--- config.mk ---
export PLATFORM = ihp-sg13g2
export DESIGN_NAME = queue_rd_arbiter
export DESIGN_NICKNAME = d
export VERILOG_FILES = /design/src/rtl/queue_rd_arbiter.sv
export SDC_FILE = /design/constraint.sdc
export NUM_CORES = 1
export LEC_CHECK = 0
export BUFFER_PORTS_ARGS = -buffer_cell sg13g2_buf_4
export CORE_AREA = 20 20 83 86
export CTS_BUF_LIST = sg13g2_buf_16
export CTS_CLUSTER_DIAMETER = 60
export CTS_CLUSTER_SIZE = 7
export DETAILED_ROUTE_END_ITERATION = 12
export DIE_AREA = 0 0 103 106
export GPL_TIMING_DRIVEN = 0
export PLACE_DENSITY = 0.63
export SLEW_MARGIN = 20
export SYNTH_ARGS = -nofsm -noshare
export SYNTH_HDL_FRONTEND = slang
export SYNTH_SLANG_ARGS = --single-unit
--- constraint.sdc ---
create_clock -name clk -period 1.95 [get_ports clk]
set_input_delay 0.195 -clock clk [delete_from_list [all_inputs] [get_ports clk]]
set_output_delay 0.195 -clock clk [all_outputs]
set_load 0.05 [all_outputs]
--- src/rtl/queue_rd_arbiter.sv ---
// Round-robin read scheduler for four queues: grants bursts of up to BURST reads,
// releases early when the granted queue empties, and always idles one cycle between grants.
module queue_rd_arbiter #(
  parameter int BURST = 4,
  parameter int CW    = 4
) (
  input  logic       clk,
  input  logic       rst,
  input  logic [3:0] req_i,
  input  logic       rd_ready_i,
  output logic [3:0] rd_sel_o,
  output logic [1:0] grant_idx_o,
  output logic       rd_en_o,
  output logic       busy_o
);

  typedef enum logic {IDLE, SERVE} state_t;

  state_t          state, state_nxt;
  logic [1:0]      last;
  logic [CW-1:0]   cnt;
  logic [1:0]      winner;
  logic            release_g;

  // State register
  always_ff @(posedge clk or posedge rst) begin
    if (rst) state <= IDLE;
    else     state <= state_nxt;
  end

  // Search starts just past the last-served queue, so it is considered last.
  always_comb begin
    logic       found;
    logic [1:0] idx;
    winner = 2'd0;
    found  = 1'b0;
    for (int k = 1; k <= 4; k++) begin
      idx = last + 2'(k);
      if (!found && req_i[idx]) begin
        winner = idx;
        found  = 1'b1;
      end
    end
  end

  // Next-state logic
  always_comb begin
    state_nxt = state;
    release_g = 1'b0;
    case (state)
      IDLE: if (|req_i) state_nxt = SERVE;
      SERVE: begin
        if (!req_i[grant_idx_o] || (rd_en_o && cnt == CW'(BURST - 1))) begin
          release_g = 1'b1;
          state_nxt = IDLE;
        end
      end
      default: state_nxt = IDLE;
    endcase
  end

  // Output logic
  always_comb begin
    rd_en_o = (state == SERVE) && rd_ready_i && req_i[grant_idx_o];
  end

  always_ff @(posedge clk or posedge rst) begin
    if (rst) begin
      last        <= 2'd3;
      cnt         <= '0;
      rd_sel_o    <= 4'b0000;
      grant_idx_o <= 2'd0;
      busy_o      <= 1'b0;
    end else if (state == IDLE) begin
      cnt <= '0;
      if (|req_i) begin
        rd_sel_o    <= 4'b0001 << winner;
        grant_idx_o <= winner;
        busy_o      <= 1'b1;
      end
    end else if (release_g) begin
      last        <= grant_idx_o;
      cnt         <= '0;
      rd_sel_o    <= 4'b0000;
      grant_idx_o <= 2'd0;
      busy_o      <= 1'b0;
    end else if (rd_en_o) begin
      cnt <= cnt + CW'(1);
    end
  end

endmodule

======== Word level (Yosys, flattened, before mapping) ========
Index checks and enable logic that the tools add are counted.
cells by class
  order comparisons ....................... 5
  bitwise gates (word level) .............. 1
  shift operators ......................... 1
  add/sub/neg operators ................... 4
  equality and inequality tests ........... 3
  mux-type cells .......................... 34
  reduce and logical (&&, ||, !) cells .... 15
operators by type and width
  operator                                                    count
  2-to-1 mux 4 bit                                            6
  less-than comparator 2 x 3 -> 1 bit, second input constant  5
  2-to-1 mux 1 bit                                            15
  2-to-1 mux 2 bit                                            7
  binary-select mux 1 bit (select 2 bit)                      5
  logical AND 1 bit                                           6
  adder 2 bit, second input constant                          2
  adder 4 x 1 -> 4 bit, second input constant                 1
  == test 4 x 2 -> 1 bit, second input constant               1
  zero test 1 bit                                             4
  AND reduction 2 bit                                         2
  OR reduction 4 bit                                          1
  left shift 1 x 2 -> 4 bit, first input constant             1
  inequality test 3 x 2 -> 1 bit, second input constant       1
  adder 2 x 1 -> 2 bit, second input constant                 1
  inequality test 2 x 1 -> 1 bit, second input constant       1
  case mux 1 bit (2 select lines)                             1
  nonzero test 2 bit                                          1
  logical OR 1 bit                                            1
  inverter 1 bit                                              1
word-level totals
  flip-flop bits (word level) ............. 14
  word-level logic and storage cells ...... 69

======== Logic depth before layout (Yosys ltp) ========
Gate-level depths: netlist (run 1).
  depth in word-level cells ............... 16
  depth in mapped cells ................... 4
  depth with buffers taken out ............ 4

======== Worst setup path after synthesis (run 1) ========
OpenSTA, ideal clock, no wires.
  path kind ............................... reg-to-reg
  start ................................... register grant_idx_o[0]
  end ..................................... register last[1]
  cell stages (with the launch flop) ...... 5
  arrival ................................. 1.032 ns
  setup time .............................. 0.119 ns
  setup slack ............................. 0.799 ns
  clock period less this slack ............ 1.151 ns
  required time ........................... 1.831 ns
  path buffers ............................ 0
  cell sequence ........................... dfrbpq_1 mux4_1 o21ai_1 nand2_2 mux2_1
on the way
  longest elaborated chain between the ends .. 8
  elaborated cells on any way between the ends .. 9
ends and longest elaborated chain
  what                                        line    RTL
  from (decl)                                 12      output logic [1:0] grant_idx_o,
  from (signal assigned)                      78      grant_idx_o <= winner;
  binary-select mux 1 bit (select 2 bit) (*)  53, 64
  2-to-1 mux 1 bit (not written as such) (*)  53, 64
  logical AND 1 bit                           64      rd_en_o = (state == SERVE) && rd_ready_i && req_i[grant_idx_o];
  logical AND 1 bit                           53      if (!req_i[grant_idx_o] || (rd_en_o && cnt == CW'(BURST - 1))) begin
  logical OR 1 bit (*)                        53
  2-to-1 mux 1 bit (*)                        53
  2-to-1 mux 1 bit (*)                        50      case (state)
  AND reduction 2 bit (no source line) (*)    -
  to (signal assigned)                        82      last <= grant_idx_o;
  to (decl)                                   20      logic [1:0] last;
Every way passes the cells marked *; elsewhere a longest branch is shown, timed or not. The select of a mux whose other input is x is not followed.
A chain may end at the register's enable or synchronous reset.

======== Worst setup path after layout (run 1) ========
  start ................................... register state
  end ..................................... output port rd_en_o
on the way
  longest elaborated chain between the ends .. 2
ends and longest elaborated chain
  what                            line  RTL
  from (decl)                     19    state_t state, state_nxt;
  from (signal assigned)          28    else state <= state_nxt;
  logical AND 1 bit (2 in a row)  64
  to (decl)                       13    output logic rd_en_o,
No other way between the ends.

==> impl_metrics.json, run 1 <==
{
  "rsz0062_at_grt": "no",
  "finalWeightedCongestion": 0.495,
  "yosys-top-cells-count": "14 x dfrbpq_1, 12 x o21ai_1, 8 x a21o_1, 7 x nor2_1, 6 x inv_1",
  "crit_path_end_kind": "primary output",
  "synth_cell_types": 26,
  "setup-violations-final": 0,
  "ys.flop_type": "dfrbpq_1",
  "tap_cells": 0,
  "fp.dieH_um": 106,
  "relSlewSlack_pct": 86.3,
  "reg2regPathDepth": 4,
  "cts.htree.levels": 1,
  "regToRegSetupSlack_ps": 820,
  "first_pass_iters": 4,
  "clk_latency_ps": 120,
  "yosysTopAreaCell": "dfrbpq_1",
  "syn_inst": 81,
  "drt_iter0_drc": 21,
  "drc": 0,
  "fmax_mhz": 834,
  "die_area_um2": 10900,
  "crit_type": "reg2out",
  "hold_class": "in2reg",
  "io_pins": 15,
  "vias_per_cell": 6.29,
  "track_usage_pct": 3.39,
  "ctsLongestPathBuffers": 2,
  "overflow": 0,
  "ys_top_cells_by_area": "dfrbpq_1 49%, o21ai_1 7.8%, a21o_1 7.3%, mux2_1 3.9%, nor2_1 3.7%",
  "arrival_ps": 1000,
  "drv_cap": 0,
  "design_area_um2": 1750,
  "syn_area_um2": 1390,
  "period_share_pct": 61.5,
  "place_area_um2": 1610,
  "ir_drop_uv": 2870,
  "outcome": "finished, final reports clean",
  "ys_seq_area_share_pct": 49.4,
  "drive_gt1_share_pct": 18.8,
  "ys_seq_elements": 14,
  "final_nets": 110,
  "powerDensity_nw_per_um2": 743,
  "cts_made_buffers": 3,
  "drv_fanout": 0,
  "cts_setup_buffers": 0,
  "period_needed_ps": 1200,
  "synth.net_count": 88,
  "clk_pin_slew_ps": 20,
  "min_from": "rd_ready_i",
  "finalMaxSlewViolations": 0,
  "rr_startpoint": "cnt[0]$_DFFE_PP0P_",
  "synth_most_common_cell": "dfrbpq_1",
  "avgSynthCellArea_um2": 17.1,
  "grt_pass1_wl_um": 4040,
  "holdPathStages": 3,
  "grt_max_degree": 9,
  "cts-root-buf": "buf_16",
  "cts_tree": "built",
  "die_w_um": 103,
  "areaGrowthSynthToFinish_pct": 26.0,
  "r2r_end": "last[1]$_DFFE_PP1P_",
  "wl_per_cell_um": 23.6,
  "cts_sinks": 14,
  "drt_wl_total_um": 2380,
  "rows": 16,
  "p_leak_nw": 138,
  "antenna_found_initial": 0,
  "setup_tns_ps": 0,
  "tightest_slew_ps": 344,
  "whs_endpoint": "cnt[0]$_DFFE_PP0P_",
  "post-dp-hpwl_um": 1850,
  "ant_nets": 0,
  "io_buffers": 14,
  "synth_top_cell_area_share_pct": 49.4,
  "hold_viol": 0,
  "cts_hold_buffers": 0,
  "vias": 635,
  "post_cts_resize_count": 0,
  "start_kind": "register",
  "skew_ps": 0.789,
  "worstPathMaxFanout": 8,
  "ys_warn_count": 1,
  "diodes": 0,
  "coreArea_um2": 3770,
  "worstPathRequired_ps": 1750,
  "grt_pass1_vias": 680,
  "start_util_pct": 36.8
}
layer usage:
metal,part of all wire (%),vias to the layer above,wire length (um),track usage (%)
Metal4,0.21,0,5,0
Metal3,46,2,1090,5.33
Metal2,54,295,1290,8.74
Metal5,0,-,0,0
Metal1,-,338,-,-
worst max-delay path, cell delays in order, from the launching register on:
cell	delay [ps]
dfrbpq_1	160
buf_1	140
buf_1	120
buf_1	170
and3_1	160
buf_4	130
flip-flops by register name, indices dropped and copies added (netlist names):
name         cells
cnt              4
busy_o           1
last             2
grant_idx_o      2
rd_sel_o         4
state            1
stage by stage:
stage               total power, mW  worst slack (ps)  std cells  utilization, %  hold WS, ps
floorplan                     0.866               799         81               -          303
global placement              0.994               759         95            42.2          307
detailed placement             1.00               745         98            42.7          310
CTS                            1.31               746        101            46.3          267
global route                   1.36               698        101            46.3          272
finish                         1.30               751        101            46.3          272
logic make-up (layout without fill, tap and decap cells):
| group | after synthesis | in the layout | share of synthesized area, % |
|---|---|---|---|
| DFF | 14 | 14 | 49.4 |
| and+or+nand+nor | 25 | 25 | 17.1 |
| buffers and inverters | 8 | 28 | 3.40 |
| muxes | 4 | 4 | 6.67 |
| AOI/OAI and AO/OA | 27 | 27 | 20.3 |
| xor gates and xnor gates | 3 | 3 | 3.14 |
power breakdown:
group	internal, mW	total, mW	switching, mW
sequential	0.519	0.573	0.0541
clock	0.224	0.300	0.0758
combinational	0.184	0.427	0.243
area by class of cell:
type                            instances  area, um^2
Fill cell                             224        2020
Inverter                                6        32.7
Sequential cell                        14         686
Clock buffer                            3         136
Multi-Input combinational cell         59         655
Timing Repair Buffer                   17         225
Buffer                                  2        14.5
cell usage in the layout, fill, tap and decap left out, types with 2 or more instances in the layout:
master     n
dfrbpq_1  14
buf_4     14
o21ai_1   12
a21o_1     8
nor2_1     7
inv_1      6
buf_1      5
a21oi_1    5
nand2_1    3
mux2_1     3
buf_16     3
or2_1      2
nand2b_1   2
nor3_1     2
xnor2_1    2
worst max-delay path by stage:
stage | start | to | slack (ps) | cells past startpoint
floorplan | grant_idx_o[0]$_DFFE_PP0P_ | last[1]$_DFFE_PP1P_ | 800 | 4
global placement | rd_ready_i | last[1]$_DFFE_PP1P_ | 760 | 5
detailed placement | rd_ready_i | last[1]$_DFFE_PP1P_ | 750 | 5
CTS | state$_DFF_PP0_ | rd_en_o | 750 | 5
global route | cnt[0]$_DFFE_PP0P_ | last[0]$_DFFE_PP1P_ | 700 | 4
finish | state$_DFF_PP0_ | rd_en_o | 750 | 5
Power figures use the tool's default switching activity.
==> inputs of run 2 (changes only) <==
--- a/config.mk
+++ b/config.mk
@@ -5,15 +5,16 @@
 export SDC_FILE = /design/constraint.sdc
 export NUM_CORES = 1
 export LEC_CHECK = 0
+export ABC_AREA = 1
 export BUFFER_PORTS_ARGS = -buffer_cell sg13g2_buf_4
-export CORE_AREA = 20 20 83 86
+export CORE_MARGIN = 20
+export CORE_UTILIZATION = 40
 export CTS_BUF_LIST = sg13g2_buf_16
 export CTS_CLUSTER_DIAMETER = 60
 export CTS_CLUSTER_SIZE = 7
 export DETAILED_ROUTE_END_ITERATION = 12
-export DIE_AREA = 0 0 103 106
 export GPL_TIMING_DRIVEN = 0
-export PLACE_DENSITY = 0.63
+export PLACE_DENSITY = 0.68
 export SLEW_MARGIN = 20
 export SYNTH_ARGS = -nofsm -noshare
 export SYNTH_HDL_FRONTEND = slang
==> constraint.sdc (replaced) <==
create_clock -name clk -period 1.2 [get_ports clk]
set_input_delay 0.12 -clock clk [delete_from_list [all_inputs] [get_ports clk]]
set_output_delay 0.12 -clock clk [all_outputs]
set_load 0.05 [all_outputs]
==> run 2 against run 1 <==
  * Via count rose by 42%
  * Wire length rose by 33%
  * Clock-buffer cell count did not move
  * Worst hold slack got worse by 57 ps
  * Area after synthesis rose by 22%
  * Power rose by 120%
  * Cell count rose by 59%
  * Sequential power rose by 72%
==> impl_metrics.json, run 2 <==
{
  "diodes": 0,
  "io_buffers": 14,
  "hold_viol": 0,
  "cts_sinks": 14,
  "final_cells": 161,
  "drt_wl_total_um": 3170,
  "tap_cells": 0,
  "ir_drop_uv": 10500,
  "ant_nets": 0,
  "cts_made_buffers": 3,
  "cts_tree": "built",
  "die_area_um2": 11100,
  "syn_inst": 138,
  "outcome": "finished, final reports clean",
  "period_share_pct": 94.1,
  "post-dp-hpwl_um": 2390,
  "setup-violations-final": 0,
  "synth.net_count": 145,
  "overflow": 0,
  "period_needed_ps": 1130,
  "coreArea_um2": 3920,
  "io_pins": 15,
  "fp.dieH_um": 105,
  "worstPathMaxFanout": 7,
  "crit_type": "reg2reg",
  "vias_per_cell": 5.59,
  "drv_cap": 0,
  "setup_tns_ps": 0,
  "final_nets": 170,
  "fmax_mhz": 886,
  "grt_pass1_vias": 874,
  "tightest_slew_ps": 314,
  "ys.flop_type": "dfrbpq_1",
  "drc": 0,
  "synth_top_cell_area_share_pct": 40.4,
  "reg.largest.list": "cnt (4), rd_sel_o (4)",
  "grt_pass1_wl_um": 5200,
  "vias": 900,
  "clk_pin_slew_ps": 20,
  "skew_ps": 0.521,
  "powerDensity_nw_per_um2": 1320,
  "yosysTopAreaCell": "dfrbpq_1",
  "power_mw": 2.83,
  "drt_iter0_drc": 53,
  "synth_most_common_cell": "nand2_1",
  "layout_common_cells": "38 x nand2_1, 18 x inv_1, 13 x nor2_1, 13 x buf_4, 12 x dfrbpq_1",
  "drive_gt1_share_pct": 27.3,
  "worstPathRequired_ps": 1200,
  "synth_cell_types": 19,
  "cts-root-buf": "buf_16",
  "p_leak_nw": 121,
  "ys_warn_count": 1,
  "cts_hold_buffers": 0,
  "die_w_um": 105,
  "cts.htree.levels": 1,
  "finalWeightedCongestion": 0.494,
  "avgSynthCellArea_um2": 12.3,
  "dp.cells": 155,
  "ctsLongestPathBuffers": 2,
  "drv_fanout": 0,
  "ys_seq_area_share_pct": 40.4,
  "finalMaxSlewViolations": 0,
  "rows": 16,
  "first_pass_iters": 4,
  "wl_per_cell_um": 19.7,
  "final_common_cell": "nand2_1",
  "ys_seq_elements": 14,
  "clk_latency_ps": 120,
  "antenna_found_initial": 0,
  "grt_max_degree": 9,
  "crit_path_end_kind": "register",
  "areaGrowthSynthToFinish_pct": 26.7,
  "syn_area_um2": 1700,
  "regToRegSetupSlack_ps": 70,
  "start_kind": "register",
  "hold_class": "in2reg",
  "yosys-top-cells-count": "43 x nand2_1, 19 x inv_1, 17 x nor2_1, 14 x dfrbpq_1, 10 x o21ai_1",
  "track_usage_pct": 4.29,
  "relSlewSlack_pct": 87.5,
  "ys_top_cells_by_area": "dfrbpq_1 40%, nand2_1 18%, nor2_1 7.3%, inv_1 6.1%, o21ai_1 5.3%",
  "start_util_pct": 43.3,
  "arrival_ps": 1130
}
==> run 2: changes by cell type in the layout (fill, tap and decap cells not counted), moves of 3 or more <==
cell and delta:
nand2_2 +10, nor2_2 +6, nor2_1 +6, nand3_1 +7, inv_1 +12, nand2_1 +35, mux2_1 -3, a21o_1 -8
==> run 2: final cells by class <==
| class | instances | area [um^2] |
|---|---|---|
| flip-flops and latches | 14 | 689 |
| inverters | 21 | 123 |
| multi-input cells | 102 | 922 |
| fillers | 245 | 1770 |
| clock buffers | 3 | 136 |
| repair buffers | 21 | 279 |
==> run 2: kinds of logic (layout without fill, tap and decap cells) <==
family | count (synthesis) | after routing | synth area share, %
AO/OA/AOI/OAI | 14 | 14 | 7.49
flip-flops | 14 | 14 | 40.4
buffers and inverters | 22 | 45 | 8.56
AND/OR/NAND/NOR | 83 | 83 | 39.3
XOR/XNOR | 5 | 5 | 4.28
==> run 2: what timing repair did <==
item / 4_1_cts / 5_1_grt
setup endpoints to repair: 6 / 7
pin swaps: 1 / 10
setup buffers: 1 / 3
gates cloned: 0 / 0
gates resized for setup: 2 / 17
==> run 2: report_power, final <==
part	total, mW	switching [mW]	internal, mW
Sequential	0.983	0.105	0.878
Combinational	1.36	0.849	0.510
Clock	0.493	0.129	0.364
==> run 2: worst max-delay path: stages (launching register included) <==
cell and delay (ps):
dfrbpq_1 270, xor2_1 220, nor2_2 80, nor2_2 80, nand3_1 70, nand2_1 50, nand2_2 60, nor2b_2 80
nand2_1 60, nand2_1 40
==> run 2: stage by stage <==
| step | utilization, % | setup WS, ps | area (um^2) | hold WS [ps] |
|---|---|---|---|---|
| after floorplan | - | 5.32 | 1700 | 237 |
| after global placement | 48.5 | 111 | 1900 | 288 |
| after detailed placement | 49.0 | -73.6 | 1920 | 293 |
| after CTS | 52.9 | 23.4 | 2070 | 204 |
| after global routing | 54.9 | -35.2 | 2150 | 217 |
| final | 54.9 | 71.0 | 2150 | 215 |
==> run 2: layer usage <==
layer / share of wire [%] / GRT usage (%) / routed length, um / up-vias
Metal5: 0 / 0 / 0 / -
Metal4: 1.8 / 0 / 57 / 0
Metal3: 39 / 5.94 / 1220 / 14
Metal2: 60 / 12.1 / 1890 / 402
Metal1: - / - / - / 484
==> run 2: path summary, 6_finish.rpt <==
check                           cells past startpoint                      end                    start
worst max-delay path                                9  rd_sel_o[3]$_DFFE_PP0P_      last[1]$_DFFE_PP1P_
worst min-delay path                                3       cnt[0]$_DFFE_PP0P_               rd_ready_i
worst max register to register                      9  rd_sel_o[3]$_DFFE_PP0P_      last[1]$_DFFE_PP1P_
worst min register to register                      2  rd_sel_o[0]$_DFFE_PP0P_  rd_sel_o[0]$_DFFE_PP0P_
max in group asynchronous                           3       cnt[0]$_DFFE_PP0P_                      rst
min in group asynchronous                           3  rd_sel_o[3]$_DFFE_PP0P_                      rst
==> inputs of run 3 (changes only) <==
--- a/config.mk
+++ b/config.mk
@@ -14,7 +14,7 @@
 export CTS_CLUSTER_SIZE = 7
 export DETAILED_ROUTE_END_ITERATION = 12
 export GPL_TIMING_DRIVEN = 0
-export PLACE_DENSITY = 0.68
+export PLACE_DENSITY = 0.6
 export SLEW_MARGIN = 20
 export SYNTH_ARGS = -nofsm -noshare
 export SYNTH_HDL_FRONTEND = slang
==> run 3 against run 2 <==
  * Die area unchanged
  * Core utilization up 1.4 points
  * Cell area up 2.5%
  * Largest power group unchanged
==> impl_metrics.json, run 3 (same netlist as run 2, synthesis figures left out) <==
{
  "clkPwrFrac_pct": 16.8,
  "finalWeightedCongestion": 0.479,
  "ctsLongestPathBuffers": 2,
  "final_common_cell": "nand2_1",
  "ant_nets": 0,
  "combPwrFrac_pct": 49.8,
  "coreArea_um2": 3920,
  "arrival_ps": 1170,
  "reg2regPathDepth": 11,
  "grt_max_degree": 9,
  "min_from": "rd_ready_i",
  "hold_class": "in2reg",
  "rsz0062_at_grt": "yes",
  "cts.htree.levels": 1,
  "p_switching_mw": 1.09,
  "vias_per_cell": 5.46,
  "max_stage_delay_ps": 190,
  "drv_fanout": 0,
  "grt_pass1_wl_um": 5100,
  "crit_type": "reg2reg",
  "io_pins": 15,
  "power_mw": 2.91,
  "overflow": 0,
  "hold_ws_ps": 190,
  "antenna_found_initial": 0,
  "hold_viol": 0,
  "crit_path_end_kind": "register",
  "relSlewSlack_pct": 89.2,
  "post-dp-hpwl_um": 2420,
  "cts-root-buf": "buf_16",
  "die_area_um2": 11100,
  "fmax_mhz": 860,
  "cpLargestDelayFamily": "simple AND/OR/NAND/NOR gates",
  "skew_ps": 0.412,
  "start_kind": "register",
  "outcome": "finished, final reports clean",
  "slowest_stage": "dfrbpq_2",
  "fp.dieH_um": 105,
  "crit_chain": "buf_8 > buf_16 > xor2_1 > nor2_2 > nor2_2 > nand3_1 > nand2_1 > nand2_2 > nor2b_2 > nand2_1 > nand2_1",
  "die_w_um": 105,
  "drt_iter0_drc": 79,
  "clk_pin_slew_ps": 20,
  "powerDensity_nw_per_um2": 1320,
  "worstPathMaxFanout": 8,
  "crit_top_cell": "nand2_1",
  "setup-violations-final": 0,
  "wl_per_cell_um": 19.3,
  "ir_drop_uv": 27900,
  "diodes": 0,
  "rows": 16,
  "grt_pass1_vias": 843,
  "setup_tns_ps": 0,
  "cts_made_buffers": 3,
  "start_util_pct": 43.3,
  "cts_tree": "built",
  "tightest_slew_ps": 271,
  "vias": 901,
  "p_seq_share_pct": 33.3,
  "first_pass_iters": 4,
  "whs_endpoint": "cnt[0]$_DFFE_PP0P_",
  "p_int_mw": 1.82,
  "r2r_end": "rd_sel_o[3]$_DFFE_PP0P_",
  "reg.largest.list": "cnt (4), rd_sel_o (4)",
  "place_area_um2": 1920,
  "layout_common_cells": "39 x nand2_1, 18 x inv_1, 14 x buf_4, 13 x nor2_1, 12 x dfrbpq_1",
  "period_needed_ps": 1160,
  "period_share_pct": 96.9,
  "finalMaxSlewViolations": 0,
  "worstPathRequired_ps": 1200,
  "p_leak_nw": 121,
  "drt_wl_total_um": 3180,
  "areaGrowthSynthToFinish_pct": 29.9,
  "io_buffers": 14,
  "clk_latency_ps": 120,
  "design_area_um2": 2200,
  "track_usage_pct": 4.26,
  "switching_share_pct": 37.5,
  "drv_cap": 0,
  "tap_cells": 0,
  "cts_sinks": 14,
  "path_buf_inv": 2,
  "final_nets": 174,
  "holdPathStages": 3,
  "drive_gt1_share_pct": 26.7,
  "drc": 0,
  "rr_startpoint": "last[0]$_DFFE_PP1P_",
  "regToRegSetupSlack_ps": 40
}
-- run 3: repair_timing --
action,4_1_cts,5_1_grt
resized for setup,3,15
pin swaps,0,9
setup buffers,1,6
hold buffers,0,0
endpoints found under the setup margin,6,7
-- run 3: cell type report --
cell class / instances / area [um^2]
sequential: 14 / 689
buffer: 1 / 23.6
fill: 232 / 1710
inverter: 21 / 123
multi-input combinational: 102 / 918
clock buffer: 3 / 136
timing repair buffer: 24 / 314
-- run 3: worst max-delay path by stage --
stage          cells past startpoint  slack (ps)                 endpoint                        from
2_1_floorplan                      4           5                  rd_en_o  grant_idx_o[0]$_DFFE_PP0P_
3_3_place_gp                       9          90  rd_sel_o[3]$_DFFE_PP0P_  grant_idx_o[0]$_DFFE_PP0P_
3_5_place_dp                      12        -100  rd_sel_o[1]$_DFFE_PP0P_         last[0]$_DFFE_PP1P_
4_1_cts                           11           5  rd_sel_o[1]$_DFFE_PP0P_         last[0]$_DFFE_PP1P_
5_1_grt                           13         -50  rd_sel_o[3]$_DFFE_PP0P_         last[0]$_DFFE_PP1P_
6_report                          11          40  rd_sel_o[3]$_DFFE_PP0P_         last[0]$_DFFE_PP1P_
-- run 3: per-layer routing --
layer   up-vias  global-route usage (%)  routed length, um
Metal2      385                    11.7               1840
Metal1      491                       -                  -
Metal4        0                       0                102
Metal3       25                    6.11               1240
Metal5        -                       0                  0
-- run 3: metrics by stage --
step	utilization (%)	setup WS, ps	instances
finish	56.3	37.3	165
global route	56.3	-48.7	165
CTS	53.0	5.04	159
detailed placement	49.0	-96.9	155
global placement	48.5	94.3	152
floorplan	-	5.32	138
-- run 3: power by group through the flow --
stage	clock (mW)	combinational [mW]	sequential [mW]
after floorplan	0	0.767	1.08
after CTS	0.495	1.24	0.968
after global placement	0	1.17	0.969
final	0.490	1.45	0.971
after detailed placement	0	1.20	0.972
after global routing	0.510	1.59	0.990
-- run 3: tightest hold or removal path, cell delays in order --
cell and delay (ps):
buf_4 60, nor2_1 50, nor3_1 40
